==> src/rtl/tri_raster_pkg.sv <==
// Shared types and helpers for the self-scanning triangle rasteriser.
// EW is sized for the package coordinate width; instances use WIDTH == COORD_W.
package tri_raster_pkg;

  localparam int COORD_W = 8;
  localparam int EW      = 2 * COORD_W + 3;

  typedef enum logic [1:0] {
    IDLE  = 2'd0,
    SETUP = 2'd1,
    SCAN  = 2'd2,
    DONE  = 2'd3
  } state_t;

  // Edge function of edge (i -> j) evaluated at point (px, py).
  function automatic logic signed [EW-1:0] edge_value(
    input logic signed [EW-1:0] px,
    input logic signed [EW-1:0] py,
    input logic signed [EW-1:0] xi,
    input logic signed [EW-1:0] yi,
    input logic signed [EW-1:0] xj,
    input logic signed [EW-1:0] yj
  );
    return (px - xi) * (yj - yi) - (py - yi) * (xj - xi);
  endfunction

endpackage

==> src/rtl/tri_raster_edge_stepper.sv <==
// One incrementally-stepped edge function: current value plus row-start value.
module edge_stepper
  import tri_raster_pkg::*;
(
  input  logic                 i_clock,
  input  logic                 i_reset,
  input  logic                 i_load,
  input  logic                 i_step_x,
  input  logic                 i_step_row,
  input  logic signed [EW-1:0] i_init_val,
  input  logic signed [EW-1:0] i_dx_step,
  input  logic signed [EW-1:0] i_dy_step,
  output logic                 o_neg,
  output logic                 o_zero
);

  logic signed [EW-1:0] r_val;
  logic signed [EW-1:0] r_row;
  logic signed [EW-1:0] r_dx;
  logic signed [EW-1:0] r_dy;
  logic signed [EW-1:0] w_next_row;

  assign w_next_row = r_row + r_dy;

  // A row step restarts the scan value from the advanced row-start value.
  always_ff @(posedge i_clock) begin
    if (i_reset) begin
      r_val <= '0;
      r_row <= '0;
      r_dx  <= '0;
      r_dy  <= '0;
    end else if (i_load) begin
      r_val <= i_init_val;
      r_row <= i_init_val;
      r_dx  <= i_dx_step;
      r_dy  <= i_dy_step;
    end else if (i_step_row) begin
      r_val <= w_next_row;
      r_row <= w_next_row;
    end else if (i_step_x) begin
      r_val <= r_val + r_dx;
    end
  end

  assign o_neg  = r_val[EW-1];
  assign o_zero = (r_val == '0);

endmodule

==> src/rtl/tri_raster.sv <==
// Self-scanning triangle rasteriser: latches vertices on start, walks the clipped
// bounding box one pixel per cycle. Optional macro: TRI_RASTER_BACKFACE_CULL_EN.
module tri_raster
  import tri_raster_pkg::*;
#(
  parameter int WIDTH        = COORD_W,
  parameter int COLOUR_WIDTH = 3,
  parameter int SCREEN_W     = 160,
  parameter int SCREEN_H     = 120
) (
  input  logic                    clock,
  input  logic                    reset,
  input  logic                    start,
  input  logic [WIDTH-1:0]        ax,
  input  logic [WIDTH-1:0]        ay,
  input  logic [WIDTH-1:0]        bx,
  input  logic [WIDTH-1:0]        by,
  input  logic [WIDTH-1:0]        cx,
  input  logic [WIDTH-1:0]        cy,
  input  logic [COLOUR_WIDTH-1:0] colour,
  output logic                    busy,
  output logic                    done,
  output logic                    pix_valid,
  input  logic                    pix_ready,
  output logic [WIDTH-1:0]        pix_x,
  output logic [WIDTH-1:0]        pix_y,
  output logic [COLOUR_WIDTH-1:0] pix_colour,
  output state_t                  dbg_state
);

  localparam logic [WIDTH-1:0] X_LIM = WIDTH'(SCREEN_W - 1);
  localparam logic [WIDTH-1:0] Y_LIM = WIDTH'(SCREEN_H - 1);
  localparam logic [WIDTH-1:0] ONE   = {{(WIDTH-1){1'b0}}, 1'b1};

  function automatic logic [WIDTH-1:0] min3(input logic [WIDTH-1:0] a,
                                            input logic [WIDTH-1:0] b,
                                            input logic [WIDTH-1:0] c);
    logic [WIDTH-1:0] m;
    m = (a < b) ? a : b;
    return (m < c) ? m : c;
  endfunction

  function automatic logic [WIDTH-1:0] max3(input logic [WIDTH-1:0] a,
                                            input logic [WIDTH-1:0] b,
                                            input logic [WIDTH-1:0] c);
    logic [WIDTH-1:0] m;
    m = (a > b) ? a : b;
    return (m > c) ? m : c;
  endfunction

  function automatic logic signed [EW-1:0] ext(input logic [WIDTH-1:0] v);
    return $signed({{(EW-WIDTH){1'b0}}, v});
  endfunction

  state_t r_state;
  state_t w_next;

  logic [WIDTH-1:0]        r_ax, r_ay, r_bx, r_by, r_cx, r_cy;
  logic [COLOUR_WIDTH-1:0] r_colour;
  logic [WIDTH-1:0]        r_x, r_y;
  logic [WIDTH-1:0]        r_xmin, r_xmax, r_ymax;

  logic                    w_latch, w_load, w_step_x, w_step_row;
  logic [WIDTH-1:0]        w_xmin, w_ymin, w_xmax_raw, w_ymax_raw, w_xmax, w_ymax;
  logic                    w_box_empty, w_reject, w_inside, w_last_col, w_last_row;
  logic signed [EW-1:0]    w_area2, w_xmin_e, w_ymin_e;
  logic signed [EW-1:0]    w_vx [3];
  logic signed [EW-1:0]    w_vy [3];
  logic signed [EW-1:0]    w_init [3];
  logic signed [EW-1:0]    w_dx [3];
  logic signed [EW-1:0]    w_dy [3];
  logic [2:0]              w_neg, w_zero;

  // Setup arithmetic works from the latched vertices only.
  assign w_xmin     = min3(r_ax, r_bx, r_cx);
  assign w_ymin     = min3(r_ay, r_by, r_cy);
  assign w_xmax_raw = max3(r_ax, r_bx, r_cx);
  assign w_ymax_raw = max3(r_ay, r_by, r_cy);
  assign w_xmax     = (w_xmax_raw > X_LIM) ? X_LIM : w_xmax_raw;
  assign w_ymax     = (w_ymax_raw > Y_LIM) ? Y_LIM : w_ymax_raw;
  assign w_box_empty = (w_xmin > w_xmax) || (w_ymin > w_ymax);

  assign w_vx[0] = ext(r_ax);
  assign w_vy[0] = ext(r_ay);
  assign w_vx[1] = ext(r_bx);
  assign w_vy[1] = ext(r_by);
  assign w_vx[2] = ext(r_cx);
  assign w_vy[2] = ext(r_cy);
  assign w_xmin_e = ext(w_xmin);
  assign w_ymin_e = ext(w_ymin);

  assign w_area2 = (w_vx[1] - w_vx[0]) * (w_vy[2] - w_vy[0])
                 - (w_vy[1] - w_vy[0]) * (w_vx[2] - w_vx[0]);

`ifdef TRI_RASTER_BACKFACE_CULL_EN
  assign w_reject = (w_area2 == '0) || w_area2[EW-1];
`else
  assign w_reject = (w_area2 == '0);
`endif

  // Edges AB, BC, CA; stepping x adds (yj-yi), stepping a row adds (xi-xj).
  for (genvar g = 0; g < 3; g++) begin : g_edge
    localparam int J = (g + 1) % 3;
    assign w_init[g] = edge_value(w_xmin_e, w_ymin_e, w_vx[g], w_vy[g], w_vx[J], w_vy[J]);
    assign w_dx[g]   = w_vy[J] - w_vy[g];
    assign w_dy[g]   = w_vx[g] - w_vx[J];

    edge_stepper u_edge (
      .i_clock    (clock),
      .i_reset    (reset),
      .i_load     (w_load),
      .i_step_x   (w_step_x),
      .i_step_row (w_step_row),
      .i_init_val (w_init[g]),
      .i_dx_step  (w_dx[g]),
      .i_dy_step  (w_dy[g]),
      .o_neg      (w_neg[g]),
      .o_zero     (w_zero[g])
    );
  end

  // Winding-independent, inclusive coverage test.
  assign w_inside   = (&(~w_neg)) || (&(w_neg | w_zero));
  assign w_last_col = (r_x == r_xmax);
  assign w_last_row = (r_y == r_ymax);

  always_ff @(posedge clock) begin
    if (reset) r_state <= IDLE;
    else       r_state <= w_next;
  end

  always_comb begin
    w_next     = r_state;
    w_latch    = 1'b0;
    w_load     = 1'b0;
    w_step_x   = 1'b0;
    w_step_row = 1'b0;
    case (r_state)
      IDLE: begin
        if (start) begin
          w_latch = 1'b1;
          w_next  = SETUP;
        end
      end
      SETUP: begin
        w_load = 1'b1;
        w_next = (w_reject || w_box_empty) ? DONE : SCAN;
      end
      SCAN: begin
        // A covered pixel holds the scan until the consumer takes it.
        if (!w_inside || pix_ready) begin
          if (!w_last_col)      w_step_x   = 1'b1;
          else if (!w_last_row) w_step_row = 1'b1;
          else                  w_next     = DONE;
        end
      end
      DONE:    w_next = IDLE;
      default: w_next = IDLE;
    endcase
  end

  always_ff @(posedge clock) begin
    if (reset) begin
      r_ax     <= '0;
      r_ay     <= '0;
      r_bx     <= '0;
      r_by     <= '0;
      r_cx     <= '0;
      r_cy     <= '0;
      r_colour <= '0;
      r_x      <= '0;
      r_y      <= '0;
      r_xmin   <= '0;
      r_xmax   <= '0;
      r_ymax   <= '0;
    end else begin
      if (w_latch) begin
        r_ax     <= ax;
        r_ay     <= ay;
        r_bx     <= bx;
        r_by     <= by;
        r_cx     <= cx;
        r_cy     <= cy;
        r_colour <= colour;
      end
      if (w_load) begin
        r_x    <= w_xmin;
        r_y    <= w_ymin;
        r_xmin <= w_xmin;
        r_xmax <= w_xmax;
        r_ymax <= w_ymax;
      end else if (w_step_row) begin
        r_x <= r_xmin;
        r_y <= r_y + ONE;
      end else if (w_step_x) begin
        r_x <= r_x + ONE;
      end
    end
  end

  assign busy       = (r_state != IDLE);
  assign done       = (r_state == DONE);
  assign pix_valid  = (r_state == SCAN) && w_inside;
  assign pix_x      = r_x;
  assign pix_y      = r_y;
  assign pix_colour = r_colour;
  assign dbg_state  = r_state;

endmodule
==> config.mk <==
export PLATFORM = asap7
export DESIGN_NAME = tri_raster
export DESIGN_NICKNAME = d
export VERILOG_FILES = /design/src/rtl/tri_raster_pkg.sv /design/src/rtl/tri_raster_edge_stepper.sv /design/src/rtl/tri_raster.sv
export SDC_FILE = /design/constraint.sdc
export NUM_CORES = 2
export LEC_CHECK = 0
export ABC_AREA = 1
export BUFFER_PORTS_ARGS = -buffer_cell BUFx4_ASAP7_75t_R
export CAP_MARGIN = 20
export CORE_ASPECT_RATIO = 1.25
export CORE_MARGIN = 1.2
export CORE_UTILIZATION = 60
export CORNER = TC
export CTS_BUF_LIST = BUFx16f_ASAP7_75t_R
export DETAILED_ROUTE_END_ITERATION = 12
export PLACE_DENSITY = 0.87
export SETUP_SLACK_MARGIN = 30.0
export SYNTH_ARGS = -nofsm -noshare
export SYNTH_HDL_FRONTEND = slang
export SYNTH_SLANG_ARGS = --single-unit
==> constraint.sdc <==
# times in ps, capacitances in fF
create_clock -name clock -period 4650 [get_ports clock]
set_clock_uncertainty 15 [all_clocks]
set_input_delay 697.5 -clock clock [delete_from_list [all_inputs] [get_ports clock]]
set_output_delay 697.5 -clock clock [all_outputs]
set_load 2 [all_outputs]
## Word level (Yosys, flattened, before mapping)

Cells that the tools add are included.

| storage, ports and cells | value |
|---|---|
| flip-flop bits (word level) | 281 |
| input port bits | 55 |
| word-level logic and storage cells | 147 |
| output and inout bits | 24 |

| cells by class | value |
|---|---|
| $add $sub $neg | 28 |
| mux-type cells | 46 |
| bitwise logic cells | 2 |
| multipliers | 8 |
| reductions and logical operators | 17 |
| $lt $le $gt $ge | 12 |
| eq/ne operators | 9 |

Operator list:

| operator | count |
|---|---|
| $mux W19 | 15 |
| $mul A9 B9 Y18 | 8 |
| $sub A8 B8 Y9 | 16 |
| $mux W8 | 15 |
| $add A19 B9 Y19 | 4 |
| $logic_not A19 Y1 | 4 |
| $sub A18 B18 Y19 | 3 |
| $gt A8 B8 Y1 | 6 |
| $add A19 B19 Y19 | 2 |
| $lt A8 B8 Y1 | 4 |
| $sub A19 B19 Y19 | 1 |
| $add A8 B1 Y8 const B | 2 |
| $eq A8 B8 Y1 | 2 |
| $mux W1 | 11 |
| $gt A8 B7 Y1 const B | 1 |
| $gt A8 B8 Y1 const B | 1 |
| $mux W2 | 4 |
| $ne A2 B2 Y1 const B | 4 |
| $pmux W2 S4 | 1 |
| $reduce_and A3 Y1 | 2 |
| $eq A2 B2 Y1 const B | 2 |
| $logic_or A1 B1 Y1 | 4 |
| $reduce_and A4 Y1 | 1 |
| $reduce_bool A2 Y1 | 2 |
| 7 further kinds | 7 |

## Depth between registers and ports, before layout

| logic depth | value |
|---|---|
| depth in word-level cells | 11 |
| gate-level depth with buffers | 62 |
| gate-level depth less buffers | 60 |

## Cells and area by module

A second synthesis with hierarchy kept.

| unflattened totals | value |
|---|---|
| cells, all modules | 7408 |
| area total of the unflattened synthesis | 811.610 um^2 |

Modules (own cells, without submodules):

| module | seq. area each (um^2) | area an instance (um^2) | times used | cells each |
|---|---|---|---|---|
| tri_raster | 26.827 | 552.276 | 1 | 5236 |
| edge_stepper | 22.162 | 86.445 | 3 | 724 |

## Least setup slack after synthesis

OpenSTA, ideal clock, no wires.

| timing path | value |
|---|---|
| kind | register to register |
| from | register r_bx[1] |
| to | register g_edge[1].u_edge.r_row[18] |
| buffers on the path | 4 |
| required time | 4614.3 ps |
| cell stages (with the launch flop) | 60 |
| library setup time | 20.7 ps |
| period minus slack after synthesis | 1823.5 ps |
| arrival time | 1787.9 ps |
| setup slack | 2826.5 ps |
| path through | DFFHQNx1 INVx1 FAx1 AND3x1 OA21x2 NAND2x1 NAND2x1 BUFx6f BUFx2 NOR2x1 AO21x1 NAND2x1 FAx1 MAJx2 AOI21x1 INVx1 OAI21x1 BUFx2 (+24 left out) INVx1 FAx1 INVx1 AND3x1 INVx1 AND3x1 AO21x1 AO21x1 AO32x1 AO32x1 AND2x2 AO21x1 XOR2x2 XOR2x2 INVx1 OAI21x1 NAND2x1 AOI21x1 |

| on the way | value |
|---|---|
| longest elaborated chain between the ends | 8 |
| elaborated cells between the ends (all ways) | 10 |
| classes of those cells | 3 x add/sub; 2 x mul; 2 x order compare; 3 x mux |

Ends and longest elaborated chain:

| item | line | text |
|---|---|---|
| from (decl) | tri_raster.sv:58 | `logic [WIDTH-1:0] r_ax, r_ay, r_bx, r_by, r_cx, r_cy;` |
| from (signal assigned) | tri_raster.sv:166 | `r_bx <= '0;` |
| from (signal assigned) | tri_raster.sv:180 | `r_bx <= bx;` |
| $lt A8 B8 Y1 | tri_raster.sv:39 | `m = (a < b) ? a : b;` |
| $mux W8 | tri_raster.sv:39 |  |
| $lt A8 B8 Y1 | tri_raster.sv:40 | `return (m < c) ? m : c;` |
| $mux W8 | tri_raster.sv:40 |  |
| $sub A8 B8 Y9 | tri_raster_pkg.sv:24 | `return (px - xi) * (yj - yi) - (py - yi) * (xj - xi);` |
| $mul A9 B9 Y18 | tri_raster_pkg.sv:24 |  |
| $sub A18 B18 Y19 (*) | tri_raster_pkg.sv:24 |  |
| $mux W19 (*) | tri_raster_edge_stepper.sv:32 | `end else if (i_load) begin` |
| to (signal assigned) | tri_raster_edge_stepper.sv:34 | `r_row <= i_init_val;` |
| to (signal assigned) | tri_raster_edge_stepper.sv:39 | `r_row <= w_next_row;` |
| to (decl) | tri_raster_edge_stepper.sv:18 | `logic signed [EW-1:0] r_row;` |

Every way passes the cells marked *; elsewhere a longest branch is shown, timed or not.
A chain may end at the register's enable or synchronous reset.

## Worst setup path in the final report

Ends and elaborated chain as after synthesis.

==> impl_metrics.json <==
{
  "worst_setup_path_startpoint": "r_bx[1]",
  "endpoint_kind": "flip-flop",
  "drtPass1Iterations": 6,
  "cap_viol_max_count": 0,
  "post-route-drc-count": 0,
  "critPathArrivalTime_ps": 2188,
  "async_reset_ff_share_pct": 0,
  "synthCells": 6586,
  "rsz0062_at_grt": "false",
  "summed_instance_area_of_the_synthesized_netlist_um2": 722,
  "area.sequential_um2": 75.8,
  "worst-endpoint-required_ps": 4699,
  "cts_setup_buffers": 0,
  "core_area_um2": 1190,
  "initial_core_util_pct": 60.4,
  "clk_latency_ps": 81,
  "antenna-diode-count": 0,
  "design.die.area_um2": 1380,
  "post-synth-top-area-fraction_pct": 18.3,
  "synth_nets": 7287,
  "fill_cells": 5838,
  "critical_path.startpoint_type": "flip-flop",
  "finalSetupTns_ps": 0,
  "via_per_inst": 7.65,
  "area_added_between_synthesis_and_finish_pct": 1.55,
  "flip_flop_and_latch_count_after_synthesis": 260,
  "first_global_vias": 50200,
  "holdCritStartpoint": "g_edge[0].u_edge.r_row[8]",
  "post_drt_wl_per_cell_um": 2.45,
  "clock_tree_buf_depth": 3,
  "max_slew.worst_pin.slew_ps": 300,
  "number_of_failing_setup_endpoints_in_the_final_timing_report": 0,
  "place.detailed.hpwl_mm": 14.1,
  "r2r.worst_path.cells": 55,
  "finalNetCount": 7193,
  "slew_viol_final": 0,
  "worst_path_largest_cell_delay_ps": 194,
  "crit-reg2reg-launch": "r_bx[1]",
  "min_path_type": "flip-flop to flip-flop",
  "tritoncts": "built",
  "worst_path_max_delay_cell": "FAx1_ASAP7_75t_R",
  "cts.reportedPaths.clkPinSlew_ps": 16,
  "die_h_um": 41.2,
  "initialDrtViolationCount": 1125,
  "die_width_um": 33.4,
  "grt_overflow_total": 0,
  "global_route_wire_length_before_repair_mm": 26.1,
  "max_slew_margin_pct": 6.26,
  "wl_m2_mm": 4.59,
  "wl_m3_mm": 8.92,
  "timing.final.crit_share_pct": 46.0,
  "commonest_non_fill_non_tap_cells_in_the_layout": "INVx1_ASAP7_75t_R (1504), FAx1_ASAP7_75t_R (646), NOR2x1_ASAP7_75t_R (569)",
  "multiInputGateArea_um2": 561,
  "pin_count": 79,
  "run_status": "finished clean",
  "post_route_cells_drive_above_1_share_pct": 26.7,
  "routed-via-count": 52500,
  "final_period_minus_worst_setup_slack_ps": 2139,
  "ant_nets": 0,
  "syn_area_per_cell_um2": 0.110,
  "grt.total_usage_pct": 14.6,
  "layout_commonest_cell": "INVx1_ASAP7_75t_R",
  "globalplace.congestion": 0.656,
  "kind_of_critical_path": "flip-flop to flip-flop",
  "number_of_synthesis_warnings": 1,
  "synthFlopType": "DFFHQNx1_ASAP7_75t_R",
  "core.rowCount": 143,
  "synth.top_cells.by_area": "FAx1_ASAP7_75t_R (18%), XOR2x2_ASAP7_75t_R (12%), DFFHQNx1_ASAP7_75t_R (11%), INVx1_ASAP7_75t_R (9.1%), NOR2x1_ASAP7_75t_R (6.9%)",
  "hold_viol_final": 0,
  "synth_cell_types": 46,
  "wl_m4_mm": 2.66,
  "worst-path-max-fanout": 27,
  "holdBufCountCts": 0,
  "grt_start_max_net_pins": 88,
  "htree_levels": 1,
  "synth_sequential_area_ratio_pct": 10.5,
  "postRouteWirelength_mm": 16.8,
  "postCtsResizedCells": 0,
  "achievable_freq_mhz": 468,
  "hold_depth": 1,
  "root_buffer": "BUFx16f_ASAP7_75t_R",
  "port-buffer-count": 78,
  "sinks_on_clock_net": 260,
  "synth_top_cell_by_area": "FAx1_ASAP7_75t_R",
  "numCtsBuffers": 17
}
==> final timing paths <==
| path | end | slack, ps |
|---|---|---|
| hold reg to reg | g_edge[0].u_edge.r_row[8] | 44 |
| setup / recovery | g_edge[1].u_edge.r_row[18] | 2511 |
| setup reg to reg | g_edge[1].u_edge.r_row[18] | 2511 |
| hold / removal | g_edge[0].u_edge.r_row[8] | 44 |
==> routing by layer <==
| metal | track usage [%] | vias to the layer above | share of wire [%] |
|---|---|---|---|
| M1 | - | 18600 | - |
| M2 | 30.5 | 29400 | 27 |
| M3 | 32.7 | 4070 | 53 |
| M4 | 4.17 | 394 | 16 |
| M5 | 3.49 | 14 | 3.9 |
| M6 | 0 | 0 | 0.095 |
| M7 | 0 | - | 0 |
==> worst max-delay path: cells and delay by family (launching register included) <==
family	cells	cell delay [ps]
adder cells (fa/ha/maj)	11	689
AO/OA/AOI/OAI	15	483
AND/OR/NAND/NOR	14	432
buffers and inverters	11	266
XOR/XNOR	4	143
flip-flops	1	75
==> stage by stage <==
step | worst slack [ps] | hold slack (ps) | std cells | cell area, um^2 | util (%)
6_report | 2511 | 43.7 | 6861 | 733 | 61.4
2_1_floorplan | 2826 | 39.3 | 6586 | 722 | -
3_5_place_dp | 2544 | 44.0 | 6831 | 726 | 60.8
4_1_cts | 2543 | 44.1 | 6861 | 733 | 61.4
5_1_grt | 2450 | 45.5 | 6861 | 733 | 61.4
3_3_place_gp | 2570 | 42.7 | 6830 | 726 | 60.8
==> flip-flops by register name, summed over array words and instances (netlist names) <==
signal and flops:
pix_colour 3, r_xmax 8, r_xmin 8, r_cy 8
r_cx 8, pix_x 8, g_edge.u_edge.r_dx 27, r_ymax 7
g_edge.u_edge.r_val 57, g_edge.u_edge.r_row 57, r_by 8, r_ax 8
dbg_state 2, g_edge.u_edge.r_dy 27, pix_y 8, r_bx 8
r_ay 8
==> synth_stat cells (2+ instances only) <==
library cell and number:
AND2x2_ASAP7_75t_R 451, AND2x4_ASAP7_75t_R 2, AND3x1_ASAP7_75t_R 118, AND4x1_ASAP7_75t_R 14, AND5x1_ASAP7_75t_R 6, AO21x1_ASAP7_75t_R 377
AO221x1_ASAP7_75t_R 27, AO22x1_ASAP7_75t_R 14, AO32x1_ASAP7_75t_R 52, AOI211x1_ASAP7_75t_R 38, AOI21x1_ASAP7_75t_R 218, AOI221x1_ASAP7_75t_R 32
AOI22x1_ASAP7_75t_R 7, BUFx12f_ASAP7_75t_R 3, BUFx2_ASAP7_75t_R 208, BUFx3_ASAP7_75t_R 8, BUFx6f_ASAP7_75t_R 8, DFFHQNx1_ASAP7_75t_R 260
FAx1_ASAP7_75t_R 646, INVx1_ASAP7_75t_R 1508, INVx2_ASAP7_75t_R 10, INVx3_ASAP7_75t_R 5, INVx4_ASAP7_75t_R 2, MAJx2_ASAP7_75t_R 24
NAND2x1_ASAP7_75t_R 540, NAND2x2_ASAP7_75t_R 15, NAND3x1_ASAP7_75t_R 26, NOR2x1_ASAP7_75t_R 569, NOR2x2_ASAP7_75t_R 12, NOR3x1_ASAP7_75t_R 9
OA211x2_ASAP7_75t_R 102, OA21x2_ASAP7_75t_R 228, OA22x2_ASAP7_75t_R 16, OAI21x1_ASAP7_75t_R 136, OAI22x1_ASAP7_75t_R 14, OR2x2_ASAP7_75t_R 35
OR3x1_ASAP7_75t_R 141, OR4x1_ASAP7_75t_R 12, OR5x1_ASAP7_75t_R 6, XNOR2x2_ASAP7_75t_R 130, XOR2x2_ASAP7_75t_R 552
==> layout make-up <==
cell class | instances | area share, %
Sequential cell | 260 | 10.3
Multi-Input combinational cell | 4572 | 76.5
Inverter | 1526 | 9.19
Clock buffer | 18 | 0.788
Tap cell | 358 | 1.42
Timing Repair Buffer | 115 | 1.58
Clock inverter | 12 | 0.167
==> cells by family (layout without fill, tap and decap cells) <==
family / after synthesis / in the layout / share of synthesized area [%]
AND/OR/NAND/NOR: 1957 / 1957 / 24.4
buffers and inverters: 1754 / 1671 / 11.8
AO/OA/AOI/OAI: 1263 / 1263 / 19.4
XOR/XNOR: 682 / 682 / 15.2
adder cells (fa/ha/maj): 670 / 670 / 18.7
flip-flops: 260 / 260 / 10.5
Power is not shown: default switching activity piles up to over one toggle a cycle in this logic, so the estimate is an artifact.
